===== config.mk =====
export PLATFORM = asap7
export DESIGN_NAME = logic_trainer_seq
export DESIGN_NICKNAME = d
export VERILOG_FILES = /design/src/rtl/logic_trainer_pkg.sv /design/src/rtl/logic_trainer_alu.sv /design/src/rtl/logic_trainer_seq.sv
export SDC_FILE = /design/constraint.sdc
export NUM_CORES = 1
export LEC_CHECK = 0
export ABC_AREA = 1
export BUFFER_PORTS_ARGS = -buffer_cell BUFx2_ASAP7_75t_R
export CORE_ASPECT_RATIO = 0.5
export CORE_MARGIN = 3
export CORE_UTILIZATION = 55
export CORNER = WC
export DETAILED_ROUTE_END_ITERATION = 8
export PLACE_DENSITY_LB_ADDON = 0.2
export SLEW_MARGIN = 10
export SYNTH_ARGS = -nofsm -noshare
export SYNTH_HDL_FRONTEND = slang
export SYNTH_SLANG_ARGS = --single-unit
export TNS_END_PERCENT = 20

===== constraint.sdc =====
# times in ps, capacitances in fF
create_clock -name clk -period 630 [get_ports clk]
set_input_delay 63 -clock clk [delete_from_list [all_inputs] [get_ports clk]]
set_output_delay 63 -clock clk [all_outputs]
set_load 1 [all_outputs]

===== src/rtl/logic_trainer_pkg.sv =====
// Shared definitions for the clocked logic trainer: gate codes, sweep FSM
// states and the number of gates visited by a sweep.
// Optional feature macro: LOGIC_TRAINER_ADD_EN (gate 7 = modular add).
package logic_trainer_pkg;

    localparam logic [2:0] GATE_AND  = 3'd0;
    localparam logic [2:0] GATE_OR   = 3'd1;
    localparam logic [2:0] GATE_NAND = 3'd2;
    localparam logic [2:0] GATE_NOR  = 3'd3;
    localparam logic [2:0] GATE_XOR  = 3'd4;
    localparam logic [2:0] GATE_XNOR = 3'd5;
    localparam logic [2:0] GATE_NOTA = 3'd6;
    localparam logic [2:0] GATE_ADD  = 3'd7;

`ifdef LOGIC_TRAINER_ADD_EN
    localparam int G = 8;
`else
    localparam int G = 7;
`endif

    typedef enum logic [1:0] {
        IDLE  = 2'd0,
        STEP  = 2'd1,
        DWELL = 2'd2,
        DONE  = 2'd3
    } state_t;

endpackage


===== src/rtl/logic_trainer_alu.sv =====
// Combinational bitwise gate evaluator for the logic trainer.
// Optional feature macro: LOGIC_TRAINER_ADD_EN (gate 7 = (a+b) mod 2^WIDTH).
module logic_trainer_alu
    import logic_trainer_pkg::*;
#(
    parameter int WIDTH = 4
) (
    input  logic [WIDTH-1:0] a_i,
    input  logic [WIDTH-1:0] b_i,
    input  logic [2:0]       sel_i,
    output logic [WIDTH-1:0] y_o
);

    // Select one bitwise operation; unsupported codes yield zero.
    always_comb begin
        y_o = '0;
        case (sel_i)
            GATE_AND:  y_o = a_i & b_i;
            GATE_OR:   y_o = a_i | b_i;
            GATE_NAND: y_o = ~(a_i & b_i);
            GATE_NOR:  y_o = ~(a_i | b_i);
            GATE_XOR:  y_o = a_i ^ b_i;
            GATE_XNOR: y_o = ~(a_i ^ b_i);
            GATE_NOTA: y_o = ~a_i;
`ifdef LOGIC_TRAINER_ADD_EN
            GATE_ADD:  y_o = a_i + b_i;
`endif
            default:   y_o = '0;
        endcase
    end

endmodule


===== src/rtl/logic_trainer_seq.sv =====
// Clocked logic trainer: manual gate evaluation or an unattended sweep over
// every operand pair and gate, each result held for STEP_DIV cycles.
// Optional feature macro: LOGIC_TRAINER_ADD_EN (adds gate 7 to the sweep).
module logic_trainer_seq
    import logic_trainer_pkg::*;
#(
    parameter int WIDTH    = 4,
    parameter int STEP_DIV = 8
) (
    input  logic             clk,
    input  logic             rst,
    input  logic [WIDTH-1:0] a,
    input  logic [WIDTH-1:0] b,
    input  logic [2:0]       sel,
    input  logic             mode,
    input  logic             start,
    output logic [WIDTH-1:0] y,
    output logic [WIDTH-1:0] cur_a,
    output logic [WIDTH-1:0] cur_b,
    output logic [2:0]       cur_sel,
    output logic             valid,
    output logic             done
);

    localparam int         OW        = 2 * WIDTH;
    localparam int         DW        = (STEP_DIV > 2) ? $clog2(STEP_DIV) : 1;
    localparam logic [2:0] LAST_GATE = 3'(G - 1);

    state_t           state_q, state_d;
    logic [OW-1:0]    op_q, op_d;        // {a,b} operand index of the sweep
    logic [2:0]       gate_q, gate_d;    // inner-loop gate of the sweep
    logic [DW-1:0]    dwell_q, dwell_d;  // DWELL cycles already spent
    logic [WIDTH-1:0] y_q, y_d, cur_a_q, cur_a_d, cur_b_q, cur_b_d;
    logic [2:0]       cur_sel_q, cur_sel_d;
    logic             valid_q, valid_d, done_q, done_d;

    logic [WIDTH-1:0] alu_a, alu_b, alu_y;
    logic [2:0]       alu_sel, gate_nx;
    logic [OW-1:0]    op_nx;
    logic             last_step;

    // The single evaluator sees the user inputs in manual mode and the
    // sweep counters in auto mode.
    assign alu_a   = mode ? op_q[OW-1:WIDTH] : a;
    assign alu_b   = mode ? op_q[WIDTH-1:0]  : b;
    assign alu_sel = mode ? gate_q           : sel;

    logic_trainer_alu #(.WIDTH(WIDTH)) u_alu (
        .a_i   (alu_a),
        .b_i   (alu_b),
        .sel_i (alu_sel),
        .y_o   (alu_y)
    );

    // Gate is the inner loop; the operand index only moves after the last gate.
    assign gate_nx   = (gate_q == LAST_GATE) ? 3'd0 : gate_q + 3'd1;
    assign op_nx     = (gate_q == LAST_GATE) ? op_q + OW'(1) : op_q;
    assign last_step = (op_q == {OW{1'b1}}) && (gate_q == LAST_GATE);

    // Next-state and output-register logic for manual mode and the sweep FSM.
    always_comb begin
        state_d   = state_q;
        op_d      = op_q;
        gate_d    = gate_q;
        dwell_d   = dwell_q;
        y_d       = y_q;
        cur_a_d   = cur_a_q;
        cur_b_d   = cur_b_q;
        cur_sel_d = cur_sel_q;
        valid_d   = 1'b0;
        done_d    = 1'b0;
        if (!mode) begin
            state_d   = IDLE;
            op_d      = '0;
            gate_d    = '0;
            dwell_d   = '0;
            y_d       = alu_y;
            cur_a_d   = a;
            cur_b_d   = b;
            cur_sel_d = sel;
            valid_d   = 1'b1;
        end else begin
            case (state_q)
                IDLE: begin
                    if (start) begin
                        state_d = STEP;
                        op_d    = '0;
                        gate_d  = '0;
                        dwell_d = '0;
                    end
                end
                STEP: begin
                    y_d       = alu_y;
                    cur_a_d   = alu_a;
                    cur_b_d   = alu_b;
                    cur_sel_d = alu_sel;
                    valid_d   = 1'b1;
                    dwell_d   = '0;
                    if (STEP_DIV > 1) begin
                        state_d = DWELL;
                    end else if (last_step) begin
                        state_d = DONE;
                    end else begin
                        state_d = STEP;
                        gate_d  = gate_nx;
                        op_d    = op_nx;
                    end
                end
                DWELL: begin
                    if (dwell_q == DW'(STEP_DIV - 2)) begin
                        if (last_step) begin
                            state_d = DONE;
                        end else begin
                            state_d = STEP;
                            gate_d  = gate_nx;
                            op_d    = op_nx;
                        end
                    end else begin
                        dwell_d = dwell_q + DW'(1);
                    end
                end
                DONE: begin
                    done_d = !start;
                    if (start) begin
                        state_d = STEP;
                        op_d    = '0;
                        gate_d  = '0;
                        dwell_d = '0;
                    end
                end
                default: state_d = IDLE;
            endcase
        end
    end

    // State and output registers, cleared asynchronously.
    always_ff @(posedge clk or posedge rst) begin
        if (rst) begin
            state_q   <= IDLE;
            op_q      <= '0;
            gate_q    <= '0;
            dwell_q   <= '0;
            y_q       <= '0;
            cur_a_q   <= '0;
            cur_b_q   <= '0;
            cur_sel_q <= '0;
            valid_q   <= 1'b0;
            done_q    <= 1'b0;
        end else begin
            state_q   <= state_d;
            op_q      <= op_d;
            gate_q    <= gate_d;
            dwell_q   <= dwell_d;
            y_q       <= y_d;
            cur_a_q   <= cur_a_d;
            cur_b_q   <= cur_b_d;
            cur_sel_q <= cur_sel_d;
            valid_q   <= valid_d;
            done_q    <= done_d;
        end
    end

    assign y       = y_q;
    assign cur_a   = cur_a_q;
    assign cur_b   = cur_b_q;
    assign cur_sel = cur_sel_q;
    assign valid   = valid_q;
    assign done    = done_q;

endmodule


; Yosys cells after proc, flatten, opt, wreduce, memory -nomap -nowiden
; Cells that the tools add are included.
[totals]
reg_bits = 33
out_inout_bits = 17
wordCells = 84
[op_classes]
n_eq_ne = 19
n_mux = 36
n_reduce_logical = 9
bitwise_logic = 7
addsub = 3
[ops]
columns = cell, n
row1 = 8-bit 2-to-1 mux, 5
row2 = 4-bit 2-to-1 mux, 8
row3 = 3-bit 2-to-1 mux, 10
row4 = 4-bit case mux with 7 select lines, 1
row5 = 4-bit NOT, 4
row6 = 8-bit case mux with 2 select lines, 1
row7 = "3-bit == test, second input constant", 5
row8 = "3-bit != test, second input constant", 4
row9 = 3-bit case mux with 3 select lines, 1
row10 = "8-bit by 1-bit adder with 8-bit output, second input constant", 1
row11 = "8-bit == test, second input constant", 1
row12 = 2-bit 2-to-1 mux, 4
row13 = "3-bit by 1-bit adder with 3-bit output, second input constant", 2
row14 = "3-bit by 2-bit == test with 1-bit output, second input constant", 2
row15 = "3-bit by 2-bit != test with 1-bit output, second input constant", 2
row16 = 2-bit case mux with 3 select lines, 1
row17 = 3-bit case mux with 2 select lines, 1
row18 = 5-bit AND reduction, 1
row19 = 4-bit bitwise AND, 1
row20 = "2-bit == test, second input constant", 2
row21 = 1-bit 2-to-1 mux, 4
row22 = 4-bit bitwise OR, 1
row23 = 2-bit AND reduction, 2
row24 = 4-bit AND reduction, 1
row25 = 9 further kinds, 9

; Depth between registers and ports, before layout
; Gate-level depths: netlist of run 1.
[depth]
depth_word = 6
ltp_mapped = 10

; Hierarchy
; Synthesis of run 1 repeated with hierarchy kept, for this count alone.
[hier_totals]
hier_cells = 307
area_unflattened_um2 = 39.060
[modules_own_cells]
columns = module, cells_per_inst, seq_area_each_um2, area_each_um2, n_inst
row1 = logic_trainer_seq, 223, 12.510, 29.116, 1
row2 = logic_trainer_alu, 84, 0.000, 9.944, 1

; Worst setup path before layout of run 1
; Ideal clock, no wire load.
[synth_path]
path_type = flip-flop to flip-flop
start = register op_q[0]
end = register op_q[0]
t_arrival_ps = 418.0
slack_ps = 171.9
path_stages_with_launch = 9
period_less_slack_ps = 458.1
required_time_ps = 589.9
n_path_buf = 0
cell_sequence = DFFASRHQNx1 > NOR2x2 > NAND2x2 > NOR2x1 > INVx1 > OAI21x1 > AOI21x1 > NAND2x2 > OAI21x1
[synth_via]
elab_chain_len = 6
word_cells_on_any_way = 10
[synth_lines]
columns = item, line_no
row1 = "start, declared", logic_trainer_seq.sv:30  ; logic [OW-1:0] op_q, op_d;
row2 = "start signal, assigned", logic_trainer_seq.sv:151  ; op_q <= op_d;
row3 = 8-bit by 1-bit adder with 8-bit output, logic_trainer_seq.sv:57  ; assign op_nx = (gate_q == LAST_GATE) ? op_q + OW'(1) : op_q;
row4 = 8-bit 2-to-1 mux, logic_trainer_seq.sv:57
row5 = 8-bit 2-to-1 mux, logic_trainer_seq.sv:111  ; if (last_step) begin
row6 = 8-bit 2-to-1 mux, logic_trainer_seq.sv:110  ; if (dwell_q == DW'(STEP_DIV - 2)) begin
row7 = 8-bit case mux with 2 select lines, logic_trainer_seq.sv:83  ; case (state_q)
row8 = 8-bit 2-to-1 mux, logic_trainer_seq.sv:72  ; if (!mode) begin
; Several ways; a longest one is shown, not always the timed one. The select of a mux whose other input is x is not followed.
; A chain may end at the register's enable or synchronous reset.

; Worst setup path in the final report of run 1
[layout_path]
start = register op_q[0]
end = register op_q[7]
; The elaborated chain is that of the path after synthesis.

==> results of run 1 <==
==> registers in the layout (all words and copies together), names as in the netlist <==
register  count
valid         1
cur_sel       3
cur_b         4
gate_q        3
cur_a         4
op_q          8
done          1
state_q       2
y             4
dwell_q       3
==> layout make-up <==
| cell class | count | area, sq um |
|---|---|---|
| clock buffer | 7 | 0.7582 |
| tie | 33 | 1.443 |
| timing repair buffer | 33 | 2.420 |
| fill | 345 | 20.34 |
| inverter | 44 | 2.027 |
| tap | 40 | 1.166 |
| sequential | 33 | 12.51 |
| multi-input combinational | 214 | 22.03 |
==> worst max-delay path, cell delays in order, from the launching register on <==
cell	delay, ps
DFFASRHQNx1	126
NOR2x2	48
NAND2x2	38
NOR2x1	34
INVx1	35
OAI21x1	22
AOI21x1	77
NAND2x2	69
OAI21x1	35
==> routing by layer <==
| layer | track usage (%) | routed length (um) |
|---|---|---|
| M7 | 0 | 0 |
| M6 | 0 | 0 |
| M5 | 1.754 | 41 |
| M4 | 1.354 | 45 |
| M3 | 7.943 | 347 |
| M2 | 9.973 | 295 |
==> cell usage after synthesis <==
| master | n |
|---|---|
| BUFx2 | 5 |
| OAI21x1 | 28 |
| XOR2x2 | 1 |
| AO21x1 | 21 |
| TIEHIx1 | 1 |
| NOR2x1 | 43 |
| INVx2 | 4 |
| OAI22x1 | 4 |
| BUFx3 | 4 |
| AOI21x1 | 10 |
| NAND3x1 | 16 |
| INVx1 | 39 |
| INVx3 | 1 |
| OA21x2 | 2 |
| AND2x2 | 18 |
| BUFx6f | 1 |
| NAND2x2 | 4 |
| NOR3x1 | 3 |
| XNOR2x2 | 1 |
| OR3x1 | 6 |
| DFFASRHQNx1 | 33 |
| NOR2x2 | 3 |
| AND3x1 | 20 |
| NAND2x1 | 34 |
==> kinds of logic after synthesis <==
family          count (synthesis)  share of synthesized area [%]
simple gates                  147                          39.12
buf+inv                        54                          7.668
compound gates                 65                          18.84
flops                          33                          33.40
other cells                     1                         0.1168
xor+xnor                        2                         0.8564
==> per-stage QoR <==
stage	cells	power, mW	util, %
after floorplan	334	0.1337	-
after global placement	397	0.1496	66.35
after detailed placement	397	0.1508	66.35
after CTS	404	0.1829	67.56
after global routing	404	0.1901	67.56
final	404	0.1816	67.56
==> worst min path at each step <==
stage                                        to  slack [ps]  depth (start not counted)
after floorplan                  done$_DFF_PP0_          84                          2
after global placement    gate_q[2]$_DFFE_PP0P_          96                          1
after detailed placement  gate_q[2]$_DFFE_PP0P_          95                          1
after CTS                        done$_DFF_PP0_          23                          3
after global routing             done$_DFF_PP0_          22                          3
final                            done$_DFF_PP0_          26                          3
==> power by group <==
group / switching (mW) / internal [mW]
sequential: 0.00758 / 0.0528
combinational: 0.0543 / 0.0338
clock: 0.0161 / 0.0166
==> flow_metrics.tcl, run 1 <==
set metrics [dict create \
    yosys-top-cells-area "DFFASRHQNx1 (33%), NOR2x1 (10%), OAI21x1 (8.7%), NAND2x1 (7.9%), NAND3x1 (6.9%)" \
    clkLatencyLatePin_ps 80 \
    synth_area_per_cell_sq_um 0.1240 \
    die-width_um 17.67 \
    grt_overflow_total 0 \
    crit_end "op_q[7]$_DFFE_PP0P_" \
    cts_htree_levels 2 \
    reg2regPathDepth 8 \
    yosysTopAreaCell "DFFASRHQNx1" \
    grt_max_degree 34 \
    numPortBuffers 31 \
    post-cts-setup-buffers 0 \
    reg2reg_to "op_q[7]$_DFFE_PP0P_" \
    period_share_pct 81.95 \
    die_height_um 11.84 \
    n_antenna_cell 0 \
    critPathKind "reg2reg" \
    place_ws_ps 79.98 \
    setup_ws_ps 113.7 \
    holdWs_ps 25.96 \
    netlist_instances 302 \
    fin_skew_ps 5.001 \
    start_util_pct 59.74 \
    r2r-start "op_q[0]$_DFFE_PP0P_" \
    cts_buffers 5 \
    grt_pass1_wl_mm 1.184 \
    drtIter0Drc 49 \
    worst_ep_arrival_time_ps 565 \
    leakage_nw 384.7 \
    route.detailed.vias_per_inst 6.621 \
    ys_seq_area_share_pct 33.40 \
    drv_cap 0 \
    stdcell_area_sq_um 42.35 \
    grt_pass1_vias 2450 \
    start_kind "flop" \
    root_buffer "BUFx4" \
    slew_headroom_pct 30.13 \
    clkTransAtPathRegs_ps 30 \
    max_freq_ghz 1.937 \
    cts_num_sinks 33 \
    synth_area_sq_um 37.46 \
    worstHoldStart "start" \
    hp-class "in2reg" \
    core_sq_um 62.69 \
    path_max_fanout 8 \
    cp.required_ps 679 \
    mostFrequentLayoutCell "NOR2x1" \
    wirelength_um 730 \
    clock_path_buffers 2 \
    track_usage_pct 4.315 \
    post_dp_cell_area_sq_um 41.60 \
    tritoncts "built" \
    setup_viol 0 \
    yosysWarnings 1 \
    rows 20 \
    synthDominantCellAreaShare_pct 33.40 \
    ys_ff_latch 33 \
    crit_start "op_q[0]$_DFFE_PP0P_" \
    layout.nets 379 \
    worstMarginPinSlew_ps 223.6 \
    yosysUniqueCellTypes 24 \
    rsz0062_at_grt "false" \
    drc 0 \
    dpl.hpwl_um 581.5 \
    period_minus_slack_ps 516.3 \
    dieArea_sq_um 209.1 \
    mostFrequentLayoutCells "NOR2x1 (43), INVx1 (38), NAND2x1 (34)" \
    critPathCaptureType "flop" \
    cts.hold.buffers_added 0 \
    detail_route.wl_per_cell_um 1.807 \
    cts.repair.resized 0 \
    maxSlewViolCount 0 \
    power_density_mw_per_mm2 4287 \
    status "completed" \
    rrSetupSlack_ps 114 \
    area_growth_pct 13.08 \
    num_io_pins 32 \
    first_pass_iters 4 \
    ir_drop_mv 1.808 \
    place.gp.congestion 0.5294 \
    drive_gt1_share_pct 20.60 \
    vias 2675 \
    timing.setup.tns_ps 0 \
    hold_viol_final 0 \
    drtAntennaViolNets 0 \
]
(Power assumes the default switching activity.)
==> inputs of run 2 (changes only) <==
==> constraint.sdc (replaced) <==
# times in ps, capacitances in fF
create_clock -name clk -period 500 [get_ports clk]
set_input_delay 50 -clock clk [delete_from_list [all_inputs] [get_ports clk]]
set_output_delay 50 -clock clk [all_outputs]
set_load 1 [all_outputs]
==> run 2 against run 1 <==
  * Non-clock buffer count up 8
  * Die area is the same
  * Clock-buffer cell count is the same
  * Cell area rose by 1.5%
  * Flip-flop and latch count unchanged
  * Clock power up 23%
  * Critical endpoint is now gate_q[2]$_DFFE_PP0P_
  * Total power up 27%
  * Worst hold slack got worse by 14 ps
  * Largest power group unchanged
==> flow_metrics.tcl, run 2 (same netlist as run 1, synthesis figures left out) <==
set metrics [dict create \
    status "completed" \
    n_antenna_cell 0 \
    route.detailed.vias_per_inst 6.495 \
    ir_drop_mv 2.257 \
    place_ws_ps 53.45 \
    first_pass_iters 3 \
    regMostFlops "op_q" \
    drv_cap 0 \
    period_share_pct 90.19 \
    power_density_mw_per_mm2 5365 \
    worst_ep_arrival_time_ps 500 \
    period_minus_slack_ps 450.9 \
    dieArea_sq_um 209.1 \
    cts.hold.buffers_added 0 \
    stdcell_area_sq_um 43.00 \
    grt_pass1_wl_mm 1.198 \
    post-cts-setup-buffers 0 \
    die_height_um 11.84 \
    cp.required_ps 549 \
    max_freq_ghz 2.218 \
    layout.nets 387 \
    path_cells "NOR2x2, NAND2x2, NOR2x1, INVx1, OAI21x1, AOI21x1, BUFx2, NAND2x1, AOI21x1" \
    cts_num_sinks 33 \
    path_buf_inv 2 \
    grt_max_degree 46 \
    critPathKind "reg2reg" \
    timing.setup.tns_ps 0 \
    start_kind "flop" \
    path_max_fanout 5 \
    crit_end "gate_q[2]$_DFFE_PP0P_" \
    num_io_pins 32 \
    area_growth_pct 14.79 \
    vias 2676 \
    max_stage_delay_ps 115 \
    tritoncts "built" \
    setup_viol 0 \
    start_util_pct 59.74 \
    grt_pass1_vias 2580 \
    worstMarginPinSlew_ps 222.9 \
    largest_reg_flops 8 \
    clkTransAtPathRegs_ps 30 \
    core_sq_um 62.69 \
    drive_gt1_share_pct 22.31 \
    critPathCaptureType "flop" \
    numPortBuffers 31 \
    power_mw 0.2307 \
    maxSlewViolCount 0 \
    place.gp.congestion 0.5340 \
    clock_path_buffers 2 \
    hp-class "in2reg" \
    leakage_nw 395.7 \
    rows 20 \
    post_dp_cell_area_sq_um 42.24 \
    crit_path_top_delay_cell "DFFASRHQNx1" \
    mostFrequentLayoutCell "NOR2x1" \
    holdWs_ps 12.16 \
    fin_skew_ps 4.526 \
    drtAntennaViolNets 0 \
    detail_route.wl_per_cell_um 1.769 \
    wirelength_um 729 \
    clkLatencyLatePin_ps 79 \
    grt_overflow_total 0 \
    worst-path-stages 9 \
    die-width_um 17.67 \
    drc 0 \
    drtIter0Drc 46 \
    reg2regPathDepth 9 \
    critPathTopFamily "simple AND/OR/NAND/NOR gates" \
    cts_buffers 5 \
    mostFrequentLayoutCells "NOR2x1 (43), BUFx2 (41), INVx1 (38)" \
    hold_viol_final 0 \
    reg2reg_to "gate_q[2]$_DFFE_PP0P_" \
    crit_start "op_q[1]$_DFFE_PP0P_" \
    rsz0062_at_grt "false" \
    cts.repair.resized 0 \
    dpl.hpwl_um 592 \
    r2r-start "op_q[1]$_DFFE_PP0P_" \
    cp_common_cell "AOI21x1" \
    root_buffer "BUFx4" \
    rrSetupSlack_ps 49 \
    cts_htree_levels 2 \
    track_usage_pct 4.360 \
    slew_headroom_pct 30.35 \
    setup_ws_ps 49.05 \
]
[run 2: per-stage QoR]
step / std cells / utilization (%)
detailed placement: 405 / 67.37
CTS: 412 / 68.58
global route: 412 / 68.58
finish: 412 / 68.58
floorplan: 334 / -
global placement: 405 / 67.37
[run 2: worst min-delay path by stage]
stage                               start                     to  slack (ps)  depth (start not counted)
floorplan                           start         done$_DFF_PP0_          71                          2
global placement    gate_q[2]$_DFFE_PP0P_  gate_q[2]$_DFFE_PP0P_          93                          1
detailed placement  gate_q[2]$_DFFE_PP0P_  gate_q[2]$_DFFE_PP0P_          94                          1
CTS                                 start         done$_DFF_PP0_          10                          3
global route                        start         done$_DFF_PP0_          12                          3
finish                              start         done$_DFF_PP0_          12                          3
[run 2: layer usage]
layer / GRT usage [%] / wire length (um)
M2: 9.797 / 296
M3: 8.134 / 338
M4: 1.427 / 48
M5: 1.912 / 46
M6: 0 / 0
M7: 0 / 0
[run 2: layout make-up]
class                           count  area, sq um
Sequential cell                    33        12.51
Multi-Input combinational cell    214        22.03
Timing Repair Buffer               41        3.062
Inverter                           44        2.027
Tie cell                           33        1.443
Fill cell                         360        19.70
Clock buffer                        7       0.7582
Tap cell                           40        1.166
[run 2: where the power goes]
group	leakage (nW)	switching [mW]	total, mW	internal, mW
logic	314	0.0704	0.115	0.0445
registers	69.7	0.00879	0.0754	0.0665
clock network	12.5	0.0193	0.0401	0.0209
total	396	0.0984	0.231	0.132
[run 2: worst reg2reg max path, stage by stage (launching register included)]
cell and delay, ps:
DFFASRHQNx1 115, NOR2x2 40, NAND2x2 34, NOR2x1 31, INVx1 32, OAI21x1 21, AOI21x1 52, BUFx2 59
NAND2x1 20, AOI21x1 18
==> inputs of run 3 (changes only) <==
--- a/config.mk
+++ b/config.mk
@@ -11,6 +11,7 @@
 export CORE_MARGIN = 3
 export CORE_UTILIZATION = 55
 export CORNER = WC
+export CTS_BUF_LIST = BUFx16f_ASAP7_75t_R
 export DETAILED_ROUTE_END_ITERATION = 8
 export PLACE_DENSITY_LB_ADDON = 0.2
 export SLEW_MARGIN = 10
==> run 3 against run 2 <==
  * Maximum frequency up 0.17%
  * Sequential share of layout area shrank 0.63 points
  * Final cell count unchanged
  * Sequential power increased by 0.7%
  * Non-clock buffer count is the same
  * Clock skew fell by 1.8 ps
  * Die area unchanged
  * Cell area is 2.2% higher
  * Clock-buffer cell count down 2
  * Global-route usage is essentially flat
==> flow_metrics.tcl, run 3 (same netlist as run 1, synthesis figures left out) <==
set metrics [dict create \
    worst_ep_arrival_time_ps 471 \
    tritoncts "built" \
    start_kind "flop" \
    largest_reg_flops 8 \
    p_sw_share_pct 38.47 \
    critPathCaptureType "flop" \
    numPortBuffers 31 \
    area_growth_pct 17.32 \
    rsz0062_at_grt "false" \
    wirelength_um 734 \
    rows 20 \
    intPower_mw 0.1660 \
    critPathTopFamily "simple AND/OR/NAND/NOR gates" \
    grt_max_degree 46 \
    switchingPower_mw 0.1040 \
    core_sq_um 62.69 \
    detail_route.wl_per_cell_um 1.782 \
    stdcell_area_sq_um 43.94 \
    hp-class "in2reg" \
    dpl.hpwl_um 592 \
    max_freq_ghz 2.221 \
    drive_gt1_share_pct 22.04 \
    hold_viol_final 0 \
    setup_ws_ps 49.83 \
    cts.repair.resized 0 \
    place_ws_ps 53.45 \
    die-width_um 17.67 \
    reg2reg_to "gate_q[2]$_DFFE_PP0P_" \
    place.gp.congestion 0.5340 \
    clkTransAtPathRegs_ps 13 \
    path_cells "NOR2x2, NAND2x2, NOR2x1, INVx1, OAI21x1, AOI21x1, BUFx2, NAND2x1, AOI21x1" \
    worstMarginPinSlew_ps 224.0 \
    period_minus_slack_ps 450.2 \
    rrSetupSlack_ps 50 \
    dieArea_sq_um 209.1 \
    setup_viol 0 \
    layout.nets 387 \
    regMostFlops "op_q" \
    path_max_fanout 5 \
    p_comb_share_pct 42.6 \
    timing.setup.tns_ps 0 \
    slew_headroom_pct 30.01 \
    cts_buffers 5 \
    num_io_pins 32 \
    wl_m3_um 343 \
    ir_drop_mv 2.896 \
    drtIter0Drc 59 \
    track_usage_pct 4.354 \
    die_height_um 11.84 \
    post-cts-setup-buffers 0 \
    crit_path_top_delay_cell "DFFASRHQNx1" \
    clockPowerShare_pct 29.3 \
    reg2regPathDepth 9 \
    leakage_nw 419.7 \
    start_util_pct 59.74 \
    worst-path-stages 9 \
    cts.hold.buffers_added 0 \
    drtAntennaViolNets 0 \
    wl_m2_um 295 \
    mostFrequentLayoutCell "NOR2x1" \
    crit_end "gate_q[2]$_DFFE_PP0P_" \
    critPathKind "reg2reg" \
    status "completed" \
    n_antenna_cell 0 \
    root_buffer "BUFx16f" \
    clkLatencyLatePin_ps 55 \
    final_core_util_pct 70.09 \
    cts_htree_levels 2 \
    cp.required_ps 520 \
    grt_pass1_wl_mm 1.200 \
    mostFrequentLayoutCells "NOR2x1 (43), BUFx2 (40), INVx1 (39)" \
    period_share_pct 90.03 \
    path_buf_inv 2 \
    cts_num_sinks 33 \
    grt_pass1_vias 2585 \
    max_stage_delay_ps 109 \
    first_pass_iters 3 \
    power_density_mw_per_mm2 6154 \
    drc 0 \
    wl_m4_um 49 \
    route.detailed.vias_per_inst 6.573 \
    cp_common_cell "AOI21x1" \
    drv_cap 0 \
    clock_path_buffers 2 \
    grt_overflow_total 0 \
    seq_power_share_pct 28.1 \
    r2r-start "op_q[1]$_DFFE_PP0P_" \
    maxSlewViolCount 0 \
    fill_cells 339 \
    post_dp_cell_area_sq_um 42.24 \
    vias 2708 \
    fin_skew_ps 2.766 \
    crit_start "op_q[1]$_DFFE_PP0P_" \
]
## run 3: cell types whose count changed in the layout (fill, tap and decap cells not counted), sizes merged
cell,before,now
BUF,48,46
INV,44,46
## run 3: power by group through the flow
stage                     sequential [mW]  combinational (mW)  clock (mW)
final                              0.0759               0.115      0.0793
after global routing               0.0768               0.123      0.0820
after CTS                          0.0759               0.117      0.0798
after detailed placement           0.0767               0.116           0
after global placement             0.0763               0.115           0
after floorplan                    0.0747              0.0936           0
## run 3: area by class of cell
class,count,area (sq um),share of cell area [%]
Multi-Input combinational cell,214,22.03,50.13
Sequential cell,33,12.51,28.47
Timing Repair Buffer,41,3.062,6.967
Inverter,44,2.027,4.612
Clock buffer,5,1.604,3.650
Tie cell,33,1.443,3.285
Tap cell,40,1.166,2.654
Clock inverter,2,0.1021,0.2322
## run 3: worst min path at each step
stage	startpoint	end	cells past startpoint
5_1_grt	start	done$_DFF_PP0_	3
3_3_place_gp	gate_q[2]$_DFFE_PP0P_	gate_q[2]$_DFFE_PP0P_	1
2_1_floorplan	start	done$_DFF_PP0_	2
4_1_cts	start	done$_DFF_PP0_	3
3_5_place_dp	gate_q[2]$_DFFE_PP0P_	gate_q[2]$_DFFE_PP0P_	1
6_report	start	done$_DFF_PP0_	3
## run 3: per-layer routing
layer	vias to the layer above	GRT usage [%]	share of wire, %
M7	-	0	0
M5	0	1.853	6.3
M2	1472	9.813	40
M6	0	0	0
M3	129	8.178	47
M4	37	1.372	6.7
M1	1070	-	-
## run 3: metrics by stage
step                power, mW  instances  hold slack [ps]
global route           0.2816        412            44.83
floorplan              0.1683        334            71.36
CTS                    0.2724        412            39.61
finish                 0.2704        412            41.38
global placement       0.1911        405            92.58
detailed placement     0.1930        405            94.08
## run 3: worst register-to-register path: cells and delay by family (launching register included)
kind | cells | stage delay [ps]
AO/OA/AOI/OAI | 3 | 90
AND/OR/NAND/NOR | 4 | 125
buffers and inverters | 2 | 91
flip-flops | 1 | 109
